### src/rtl/gpu_pkg.sv
// Shared definitions for the GPU command path: opcode values, command widths
// and the scheduler state encoding.
package gpu_pkg;

   localparam int CMD_W   = 29;
   localparam int PARAM_W = 25;
   localparam int OPC_W   = CMD_W - PARAM_W;

   typedef logic [OPC_W-1:0] opcode_t;

   localparam opcode_t OP_CLEAR     = 4'h0;
   localparam opcode_t OP_SET_XY1   = 4'h1;
   localparam opcode_t OP_SET_XY2   = 4'h2;
   localparam opcode_t OP_SET_RAD   = 4'h3;
   localparam opcode_t OP_DRAW_LINE = 4'h4;
   localparam opcode_t OP_NOP       = 4'hF;

   typedef enum logic [1:0] {
      IDLE,
      LOCKED,
      WAIT_DONE
   } sched_state_t;

   // Setup opcodes open or extend a draw sequence and therefore hold the lock.
   function automatic logic is_setup_op(input opcode_t op);
      return (op == OP_SET_XY1) || (op == OP_SET_XY2) || (op == OP_SET_RAD);
   endfunction

   // Anything above draw_line is unknown to the decoder and is swallowed here.
   function automatic logic is_issue_op(input opcode_t op);
      return op <= OP_DRAW_LINE;
   endfunction

endpackage

### src/rtl/gpu_cmd_scheduler_if.sv
// Requester, renderer and decoder-side signals of the command scheduler.
// The scheduler takes the slave view; requesters and the decoder the master view.
interface gpu_cmd_scheduler_if;
   import gpu_pkg::*;

   logic                req0_valid_i;
   logic [CMD_W-1:0]    req0_cmd_i;
   logic                req0_ready_o;
   logic                req1_valid_i;
   logic [CMD_W-1:0]    req1_cmd_i;
   logic                req1_ready_o;
   logic                finished_i;
   logic [OPC_W-1:0]    opcode_o;
   logic [PARAM_W-1:0]  parameters_o;
   logic                busy_o;
   logic                owner_o;
   logic                timeout_o;

   modport master (
      output req0_valid_i, req0_cmd_i, req1_valid_i, req1_cmd_i, finished_i,
      input  req0_ready_o, req1_ready_o, opcode_o, parameters_o,
             busy_o, owner_o, timeout_o
   );

   modport slave (
      input  req0_valid_i, req0_cmd_i, req1_valid_i, req1_cmd_i, finished_i,
      output req0_ready_o, req1_ready_o, opcode_o, parameters_o,
             busy_o, owner_o, timeout_o
   );

endinterface

### src/rtl/gpu_rr_arbiter.sv
// Two-way round-robin grant: a lone requester always wins, a tie goes to
// the requester named by rr_prio.
module gpu_rr_arbiter (
   input  logic [1:0] valid,
   input  logic       rr_prio,
   output logic [1:0] grant
);

   always_comb begin
      // NOTE: every output of a combinational block gets a default first, so no
      // path leaves it unassigned and no latch is inferred.
      grant = valid;
      if (&valid) begin
         grant = rr_prio ? 2'b10 : 2'b01;
      end
   end

endmodule

### src/rtl/gpu_cmd_scheduler.sv
// Shares the gpu_decoder command port between two requesters, locking it to
// one requester for a whole draw sequence and waiting for the renderer after draws.
module gpu_cmd_scheduler
   import gpu_pkg::*;
#(
   parameter int LOCK_TIMEOUT = 1024,
   parameter int CNT_W        = $clog2(LOCK_TIMEOUT + 1)
) (
   input logic              clk,
   input logic              rst,
   gpu_cmd_scheduler_if.slave bus
);

   localparam logic [CNT_W-1:0] IDLE_LIMIT = CNT_W'(LOCK_TIMEOUT - 1);

   sched_state_t        state;
   logic                owner;
   logic                rr_prio;
   logic [CNT_W-1:0]    idle_cnt;
   logic [OPC_W-1:0]    opcode_q;
   logic [PARAM_W-1:0]  param_q;
   logic                timeout_q;

   logic [1:0]          valid;
   logic [1:0]          grant;
   logic [1:0]          ready;
   logic                accept;
   logic                acc_sel;
   logic [CMD_W-1:0]    acc_cmd;
   opcode_t             acc_op;
   logic [PARAM_W-1:0]  acc_par;

   assign valid = {bus.req1_valid_i, bus.req0_valid_i};

   gpu_rr_arbiter u_arb (
      .valid   (valid),
      .rr_prio (rr_prio),
      .grant   (grant)
   );

   // Ready never looks at the command itself, so requesters cannot form a loop.
   always_comb begin
      ready = '0;
      case (state)
         IDLE:    ready = grant;
         LOCKED:  ready[owner] = valid[owner];
         default: ready = '0;
      endcase
   end

   assign accept  = |(valid & ready);
   assign acc_sel = ready[1];
   assign acc_cmd = acc_sel ? bus.req1_cmd_i : bus.req0_cmd_i;
   assign acc_op  = acc_cmd[CMD_W-1:PARAM_W];
   assign acc_par = acc_cmd[PARAM_W-1:0];

   always_ff @(posedge clk) begin
      // NOTE: sequential state uses non-blocking assignments only, so every
      // register samples the pre-edge values regardless of statement order.
      if (rst) begin
         state     <= IDLE;
         owner     <= 1'b0;
         rr_prio   <= 1'b0;
         idle_cnt  <= '0;
         opcode_q  <= OP_NOP;
         param_q   <= '0;
         timeout_q <= 1'b0;
      end else begin
         // Default is NOP rather than clear: opcode 0 would wipe the decoder.
         opcode_q  <= OP_NOP;
         param_q   <= '0;
         timeout_q <= 1'b0;
         if (accept && is_issue_op(acc_op)) begin
            opcode_q <= acc_op;
            param_q  <= acc_par;
         end

         case (state)
            IDLE: begin
               if (accept) begin
                  if (is_setup_op(acc_op)) begin
                     state    <= LOCKED;
                     owner    <= acc_sel;
                     idle_cnt <= '0;
                  end else if (acc_op == OP_DRAW_LINE) begin
                     state <= WAIT_DONE;
                     owner <= acc_sel;
                  end
               end
            end

            LOCKED: begin
               // An owner accept on the expiry cycle takes precedence over the timeout.
               if (accept) begin
                  idle_cnt <= '0;
                  if (acc_op == OP_DRAW_LINE) begin
                     state <= WAIT_DONE;
                  end else if (acc_op == OP_CLEAR) begin
                     state   <= IDLE;
                     rr_prio <= ~owner;
                  end
               end else if (idle_cnt == IDLE_LIMIT) begin
                  state     <= IDLE;
                  rr_prio   <= ~owner;
                  timeout_q <= 1'b1;
                  idle_cnt  <= '0;
               end else begin
                  idle_cnt <= idle_cnt + 1'b1;
               end
            end

            WAIT_DONE: begin
               if (bus.finished_i) begin
                  state   <= IDLE;
                  rr_prio <= ~owner;
               end
            end

            default: state <= IDLE;
         endcase
      end
   end

   assign bus.req0_ready_o = ready[0];
   assign bus.req1_ready_o = ready[1];
   assign bus.opcode_o     = opcode_q;
   assign bus.parameters_o = param_q;
   assign bus.busy_o       = (state != IDLE);
   assign bus.owner_o      = owner;
   assign bus.timeout_o    = timeout_q;

endmodule

### src/flat_wrapper.sv
// flat-port wrapper written by rule: the top's interface ports become plain ports
module gpu_cmd_scheduler_flat import gpu_pkg::*;
#(
   parameter int LOCK_TIMEOUT = 1024,
   parameter int CNT_W        = $clog2(LOCK_TIMEOUT + 1)
)
  (clk, rst, bus_req0_valid_i, bus_req0_cmd_i, bus_req1_valid_i, bus_req1_cmd_i, bus_finished_i, bus_req0_ready_o, bus_req1_ready_o, bus_opcode_o, bus_parameters_o, bus_busy_o, bus_owner_o, bus_timeout_o);
  gpu_cmd_scheduler_if bus_i ();
  input logic clk;
  input logic rst;
  input wire logic [$bits(bus_i.req0_valid_i)-1:0] bus_req0_valid_i;
  input wire logic [$bits(bus_i.req0_cmd_i)-1:0] bus_req0_cmd_i;
  input wire logic [$bits(bus_i.req1_valid_i)-1:0] bus_req1_valid_i;
  input wire logic [$bits(bus_i.req1_cmd_i)-1:0] bus_req1_cmd_i;
  input wire logic [$bits(bus_i.finished_i)-1:0] bus_finished_i;
  output wire logic [$bits(bus_i.req0_ready_o)-1:0] bus_req0_ready_o;
  output wire logic [$bits(bus_i.req1_ready_o)-1:0] bus_req1_ready_o;
  output wire logic [$bits(bus_i.opcode_o)-1:0] bus_opcode_o;
  output wire logic [$bits(bus_i.parameters_o)-1:0] bus_parameters_o;
  output wire logic [$bits(bus_i.busy_o)-1:0] bus_busy_o;
  output wire logic [$bits(bus_i.owner_o)-1:0] bus_owner_o;
  output wire logic [$bits(bus_i.timeout_o)-1:0] bus_timeout_o;
  assign bus_i.req0_valid_i = bus_req0_valid_i;
  assign bus_i.req0_cmd_i = bus_req0_cmd_i;
  assign bus_i.req1_valid_i = bus_req1_valid_i;
  assign bus_i.req1_cmd_i = bus_req1_cmd_i;
  assign bus_i.finished_i = bus_finished_i;
  assign bus_req0_ready_o = bus_i.req0_ready_o;
  assign bus_req1_ready_o = bus_i.req1_ready_o;
  assign bus_opcode_o = bus_i.opcode_o;
  assign bus_parameters_o = bus_i.parameters_o;
  assign bus_busy_o = bus_i.busy_o;
  assign bus_owner_o = bus_i.owner_o;
  assign bus_timeout_o = bus_i.timeout_o;
  gpu_cmd_scheduler #(.LOCK_TIMEOUT(LOCK_TIMEOUT), .CNT_W(CNT_W)) u_core (.clk(clk), .rst(rst), .bus(bus_i));
endmodule
### config.mk
export PLATFORM = asap7
export DESIGN_NAME = gpu_cmd_scheduler_flat
export DESIGN_NICKNAME = d
export VERILOG_FILES = /design/src/rtl/gpu_pkg.sv /design/src/rtl/gpu_cmd_scheduler_if.sv /design/src/rtl/gpu_rr_arbiter.sv /design/src/rtl/gpu_cmd_scheduler.sv /design/src/flat_wrapper.sv
export SDC_FILE = /design/constraint.sdc
export NUM_CORES = 1
export LEC_CHECK = 0
export BUFFER_PORTS_ARGS = -buffer_cell BUFx2_ASAP7_75t_R
export CORE_MARGIN = 0.5
export CORE_UTILIZATION = 45
export CORNER = TC
export CTS_CLUSTER_SIZE = 16
export DETAILED_ROUTE_END_ITERATION = 7
export GPL_TIMING_DRIVEN = 0
export PLACE_DENSITY = 0.69
export SLEW_MARGIN = 20
export SYNTH_ARGS = -nofsm -noshare
export SYNTH_HDL_FRONTEND = slang
export SYNTH_SLANG_ARGS = --single-unit
### constraint.sdc
# times in ps, capacitances in fF
create_clock -name clk -period 615 [get_ports clk]
set_input_delay 123 -clock clk [delete_from_list [all_inputs] [get_ports clk]]
set_output_delay 123 -clock clk [all_outputs]
set_load 1 [all_outputs]
== Yosys cells after proc, flatten, opt, wreduce, memory -nomap -nowiden ==
Cells that the tools add are included.
W data, S select, Z words.

* Input port bits: 63
* Bits in registers: 45
* Logic and storage cells: 80

* $lt $le $gt $ge: 3
* Reduce and logical (&&, ||, !) cells: 18
* Bitwise operators: 5
* Muxes and demuxes: 31
* Add/sub/neg operators: 1
* Eq/ne operators: 15

{| class="wikitable"
|+ Operators with widths
! cell !! count
|-
| $mux W11 || 4
|-
| $mux W29 || 1
|-
| $pmux W11 S2 || 1
|-
| $mux W2 || 10
|-
| $add A11 B1 Y11 const B || 1
|-
| $eq A11 B10 Y1 const B || 1
|-
| $mux W1 || 11
|-
| $reduce_and A5 Y1 || 2
|-
| $eq A4 B2 Y1 const B || 2
|-
| $reduce_bool A2 Y1 || 4
|-
| $ne A3 B1 Y1 const B || 2
|-
| $ne A3 B3 Y1 const B || 2
|-
| $pmux W2 S3 || 1
|-
| $reduce_and A3 Y1 || 2
|-
| $and A2 B2 Y2 || 2
|-
| $eq A4 B1 Y1 const B || 1
|-
| $eq A4 B3 Y1 const B || 1
|-
| $le A4 B3 Y1 const B || 1
|-
| $logic_not A4 Y1 || 1
|-
| $ne A2 B1 Y1 const B || 2
|-
| $ne A4 B4 Y1 const B || 1
|-
| $pmux W2 S2 || 1
|-
| $reduce_or A2 Y1 || 2
|-
| $reduce_or A4 Y1 || 1
|-
| other kinds (12) || 16
|}

== Depth between registers and ports, before layout ==
* Depth in word-level cells: 13
* Depth in mapped cells: 12

== Modules after synthesis ==
A second synthesis with hierarchy kept.

* Cell total of the unflattened synthesis: 318
* Area total of the unflattened synthesis: 37.369 sq um

{| class="wikitable"
|+ By module, submodules not included
! module !! area each (sq um) !! cells each !! seq. area each (sq um) !! instances
|-
| gpu_cmd_scheduler || 37.092 || 315 || 13.122 || 1
|-
| gpu_rr_arbiter || 0.277 || 3 || 0.000 || 1
|}

== Worst setup path before layout ==
OpenSTA, ideal clock, no wires.

* Path kind: input -> register
* From: input bus_req1_valid_i
* To: register u_core.param_q[15], in the netlist u_core.bus.parameters_o[15]
* Slack: 250.8 ps
* Path buffers: 4
* Stages on the path: 11
* Arrival: 347.4 ps
* Cells stage by stage: NAND2x1 -> AO221x1 -> BUFx6f -> INVx4 -> BUFx12f -> NAND2x2 -> OA211x2 -> BUFx6f -> NOR3x2 -> BUFx3 -> AND2x2

* Cells in the longest elaborated chain, start to end: 9

{| class="wikitable"
|+ RTL lines
! what !! RTL line !! text
|-
| start: declaration || flat_wrapper.sv:13 || <nowiki>input wire logic [$bits(bus_i.req1_valid_i)-1:0] bus_req1_valid_i;</nowiki>
|-
| $mux W1 (implied by the code) (2 in a row) || gpu_cmd_scheduler.sv:46 || <nowiki>LOCKED: ready[owner] = valid[owner];</nowiki>
|-
| $and A2 B2 Y2 (no source line) || -- ||
|-
| $pmux W2 S2 || gpu_cmd_scheduler.sv:44 || <nowiki>case (state)</nowiki>
|-
| $mux W29 or $and A2 B2 Y2 (tied branches) || gpu_cmd_scheduler.sv:53, gpu_cmd_scheduler.sv:51 ||
|-
| $le A4 B3 Y1 or $reduce_or A2 Y1 (tied branches) || gpu_pkg.sv:31, gpu_cmd_scheduler.sv:51 ||
|-
| $logic_and A1 B1 Y1 || gpu_cmd_scheduler.sv:73 || <nowiki>if (accept && is_issue_op(acc_op)) begin</nowiki>
|-
| $not A1 Y1 (no source line) || -- ||
|-
| $reduce_or A2 Y1 (no source line) || -- ||
|-
| end signal: assignment || gpu_cmd_scheduler.sv:75 || <nowiki>param_q <= acc_par;</nowiki>
|-
| end: declaration || gpu_cmd_scheduler.sv:21 || <nowiki>logic [PARAM_W-1:0] param_q;</nowiki>
|}

Several ways; a longest one is shown, not always the timed one. The select of a mux whose other input is x is not followed.
A chain may end at the register's enable or synchronous reset.

== Final worst setup path ==
* From: register u_core.state[0]
* To: output bus_req1_ready_o

* Cells in the longest elaborated chain, start to end: 2

{| class="wikitable"
|+ RTL lines
! what !! RTL line !! text
|-
| start: declaration || gpu_cmd_scheduler.sv:16 || <nowiki>sched_state_t state;</nowiki>
|-
| start signal: assignment || gpu_cmd_scheduler.sv:61 || <nowiki>state <= IDLE;</nowiki>
|-
| start signal: assignment || gpu_cmd_scheduler.sv:82 || <nowiki>state <= LOCKED;</nowiki>
|-
| start signal: assignment || gpu_cmd_scheduler.sv:86 || <nowiki>state <= WAIT_DONE;</nowiki>
|-
| $eq A2 B1 Y1 or $logic_not A2 Y1 (tied branches) || gpu_cmd_scheduler.sv:44 ||
|-
| $pmux W2 S2 (*) || gpu_cmd_scheduler.sv:44 ||
|-
| end: declaration || flat_wrapper.sv:17 || <nowiki>output wire logic [$bits(bus_i.req1_ready_o)-1:0] bus_req1_ready_o;</nowiki>
|}

Every way passes the cells marked *; elsewhere a longest branch is shown, timed or not.

==> flow_summary.yaml <==
synth:
  synth-seq-area-share_pct: 35.4
  synth_cell_types: 37
  avgSynthCellArea_um2: 0.121
  synth.yosys.warnings: 1
  synth_fp_nets: 369
  syn_inst: 306
  synthesis.area_um2: 37.0
  synth-seq-cells: 45
worst_setup_path:
  slowest_stage: "DFFHQNx1"
  worst-path-max-fanout: 10
  critical-path-top-delay-family: "buffers and inverters"
  cp-end-kind: "output port"
  critPathKind: "flip-flop to output port"
  critPathArrivalTime_ps: 308
  critPathBufInv: 7
  required_ps: 492
  max_stage_delay_ps: 68
  start_kind: "flip-flop"
  crit_chain: "BUFx6f > INVx3 > AO221x1 > BUFx6f > INVx4 > BUFx12f > BUFx2 > BUFx2"
routing:
  avgViaCountPerCell: 6.01
  drtIter0Drc: 20
  drc: 0
  dr_wl_m4_um: 66
  firstDrtPassIters: 3
  detail-route-antenna-nets: 0
  wire_per_inst_um: 1.49
  dr_total_vias: 2861
  m3_length_um: 323
  wl_m2_um: 265
  wl_um: 709
placed_design:
  place_hpwl_um: 570
  port_buffers: 96
  place.gp.congestion: 0.512
cts:
  cts_buffers: 5
  clock_path_buffers: 2
  clkTransAtPathRegs_ps: 50
  root_buffer: "BUFx2"
  cts_sinks: 45
  htreeDepth: 2
  hold_buffers: 0
  cts_setup_buffers: 0
  cts_resized: 0
  insertion_delay_ps: 59
  cts_tree: "done"
pwr:
  p_per_area_nw_per_um2: 6740
  p_int_uw: 204
  ir_worst_vdd_uv: 1640
  combPwrFrac_pct: 46.0
  p_clk_share_pct: 18.8
  power_switching_share_pct: 35.4
  sequentialPowerShare_pct: 35.2
  p_sw_uw: 112
  p_leak_nw: 43.5
sta:
  holdWs_ps: 62.1
  finalCritPeriodShare_pct: 70.1
  period_minus_slack_ps: 431
  fmax_mhz: 2320
  final_hold_viol_count: 0
  slew_violations: 0
  relSlewSlack_pct: 79.3
  grt_setup_unrepaired: "false"
  worst_pin_slew_ps: 66.3
  setup_viol: 0
  finClkSkew_ps: 7.10
  tns_ps: 0
run_status:
  status: "complete, no violations"
floorplanning:
  floorplan.initialDensity_pct: 46.1
  core_um2: 80.4
  dieWidth_um: 10.1
  num_rows: 33
  dieArea_um2: 101
  die_h_um: 10.1
  num_io_pins: 97
grt:
  grt_pass1_vias: 2699
  grt_remaining_overflow: 0
  grt_max_degree: 17
  grt_pass1_wl_mm: 1.14
  track_usage_pct: 8.65
final_layout:
  drive_gt1_share_pct: 50.2
  fillers: 463
  diodes: 0
  area_growth_pct: 26.9
  layout.nets: 472
job:
  drv_cap: 0
min_path:
  hold_class: "flip-flop to flip-flop"
sequential cells by signal (all words and copies together), names as in the netlist:
signal                   flops
u_core.bus.parameters_o     25
u_core.idle_cnt             11
u_core.bus.opcode_o          4
u_core.state                 2
u_core.bus.owner_o           1
u_core.bus.timeout_o         1
u_core.rr_prio               1
area by class of cell:
type / instances / area, µm² / share of cell area (%)
plain buffers: 13 / 1.39 / 2.95
clock buffers: 6 / 0.802 / 1.71
clock inverters: 2 / 0.233 / 0.497
inverters: 49 / 2.22 / 4.72
multi-input cells: 199 / 20.3 / 43.2
flip-flops and latches: 45 / 13.1 / 27.9
well taps: 66 / 1.92 / 4.10
repair buffers: 96 / 7.00 / 14.9
cells in the final DEF (no fill, tap or decap), types with 2 or more instances in the layout:
cell type	Yosys	routed
DFFHQNx1	45	45
AO32x1	3	3
OA31x2	2	2
OR5x1	3	3
AO31x2	2	2
OR3x1	9	9
OR4x1	9	9
OR2x2	7	7
OAI21x1	6	6
OA21x2	2	2
AND2x2	64	64
AND3x1	14	14
AO21x1	34	34
NOR3x1	2	2
AOI221x1	2	2
NOR2x1	8	8
NAND2x1	7	7
BUFx3	2	2
INVx6	0	2
AOI211x1	4	4
BUFx2	7	108
AOI22x1	2	2
OA211x2	5	5
AO22x1	2	2
INVx1	47	47
BUFx6f	3	3
AOI21x1	4	4
synth_stat cells:
cell,count,share of area [%]
AND2x2,64,15
INVx1,47,5.6
DFFHQNx1,45,35
AO21x1,34,8.0
AND3x1,14,3.3
OR3x1,9,2.1
OR4x1,9,2.5
NOR2x1,8,1.9
BUFx2,7,1.4
NAND2x1,7,1.7
OR2x2,7,1.7
OAI21x1,6,1.9
OA211x2,5,1.6
AOI211x1,4,1.9
AOI21x1,4,1.3
AO32x1,3,0.95
BUFx6f,3,1.2
OR5x1,3,0.95
AO22x1,2,0.71
AO31x2,2,1.3
AOI221x1,2,1.1
AOI22x1,2,0.79
BUFx3,2,0.47
NOR3x1,2,0.87
OA21x2,2,0.55
OA31x2,2,1.2
AND4x1,1,0.28
AO221x1,1,0.39
BUFx12f,1,0.71
INVx3,1,0.20
INVx4,1,0.24
NAND2x2,1,0.39
NAND3x1,1,0.43
NOR3x2,1,0.79
OA222x2,1,0.47
OA33x2,1,0.39
XNOR2x2,1,0.43
path summary, 6_finish.rpt:
| kind | from | end | slack (ps) | cells past startpoint |
|---|---|---|---|---|
| min reg2reg | u_core.rr_prio$_SDFFE_PP0P_ | u_core.rr_prio$_SDFFE_PP0P_ | 62 | 1 |
| max reg2reg | u_core.state[0]$_SDFFE_PP0P_ | u_core.bus.parameters_o[16]$_SDFF_PP0_ | 265 | 12 |
| max | u_core.state[0]$_SDFFE_PP0P_ | bus_req1_ready_o | 184 | 8 |
| min | u_core.rr_prio$_SDFFE_PP0P_ | u_core.rr_prio$_SDFFE_PP0P_ | 62 | 1 |
routing by layer:
| metal | global-route usage [%] | share of wire (%) |
|---|---|---|
| M2 | 19.0 | 37 |
| M3 | 17.2 | 46 |
| M4 | 2.11 | 9.3 |
| M5 | 3.71 | 7.6 |
| M6 | 0 | 0 |
| M7 | 0 | 0 |
power by group through the flow:
stage	Clock [mW]	Sequential, mW	Combinational [mW]
2_1_floorplan	0	0.115	0.117
3_3_place_gp	0	0.116	0.145
3_5_place_dp	0	0.116	0.146
4_1_cts	0.0605	0.112	0.147
5_1_grt	0.0625	0.112	0.153
6_report	0.0596	0.111	0.146
stage by stage:
step	utilization (%)	std cells	setup slack [ps]	total power, mW	cell area [µm²]
final	58.5	476	184	0.317	47.0
after detailed placement	57.2	468	189	0.262	45.9
after floorplan	-	306	251	0.232	37.0
after CTS	58.5	476	185	0.319	47.0
after global routing	58.5	476	173	0.327	47.0
after global placement	57.2	468	189	0.261	45.9
logic make-up (layout without fill, tap and decap cells):
group	Yosys count	in the layout	synth area share, %
compound gates	71	71	22.4
xor+xnor	1	1	0.433
simple gates	127	127	31.9
flops	45	45	35.4
buf+inv	62	166	9.73
Power figures use the tool's default switching activity.
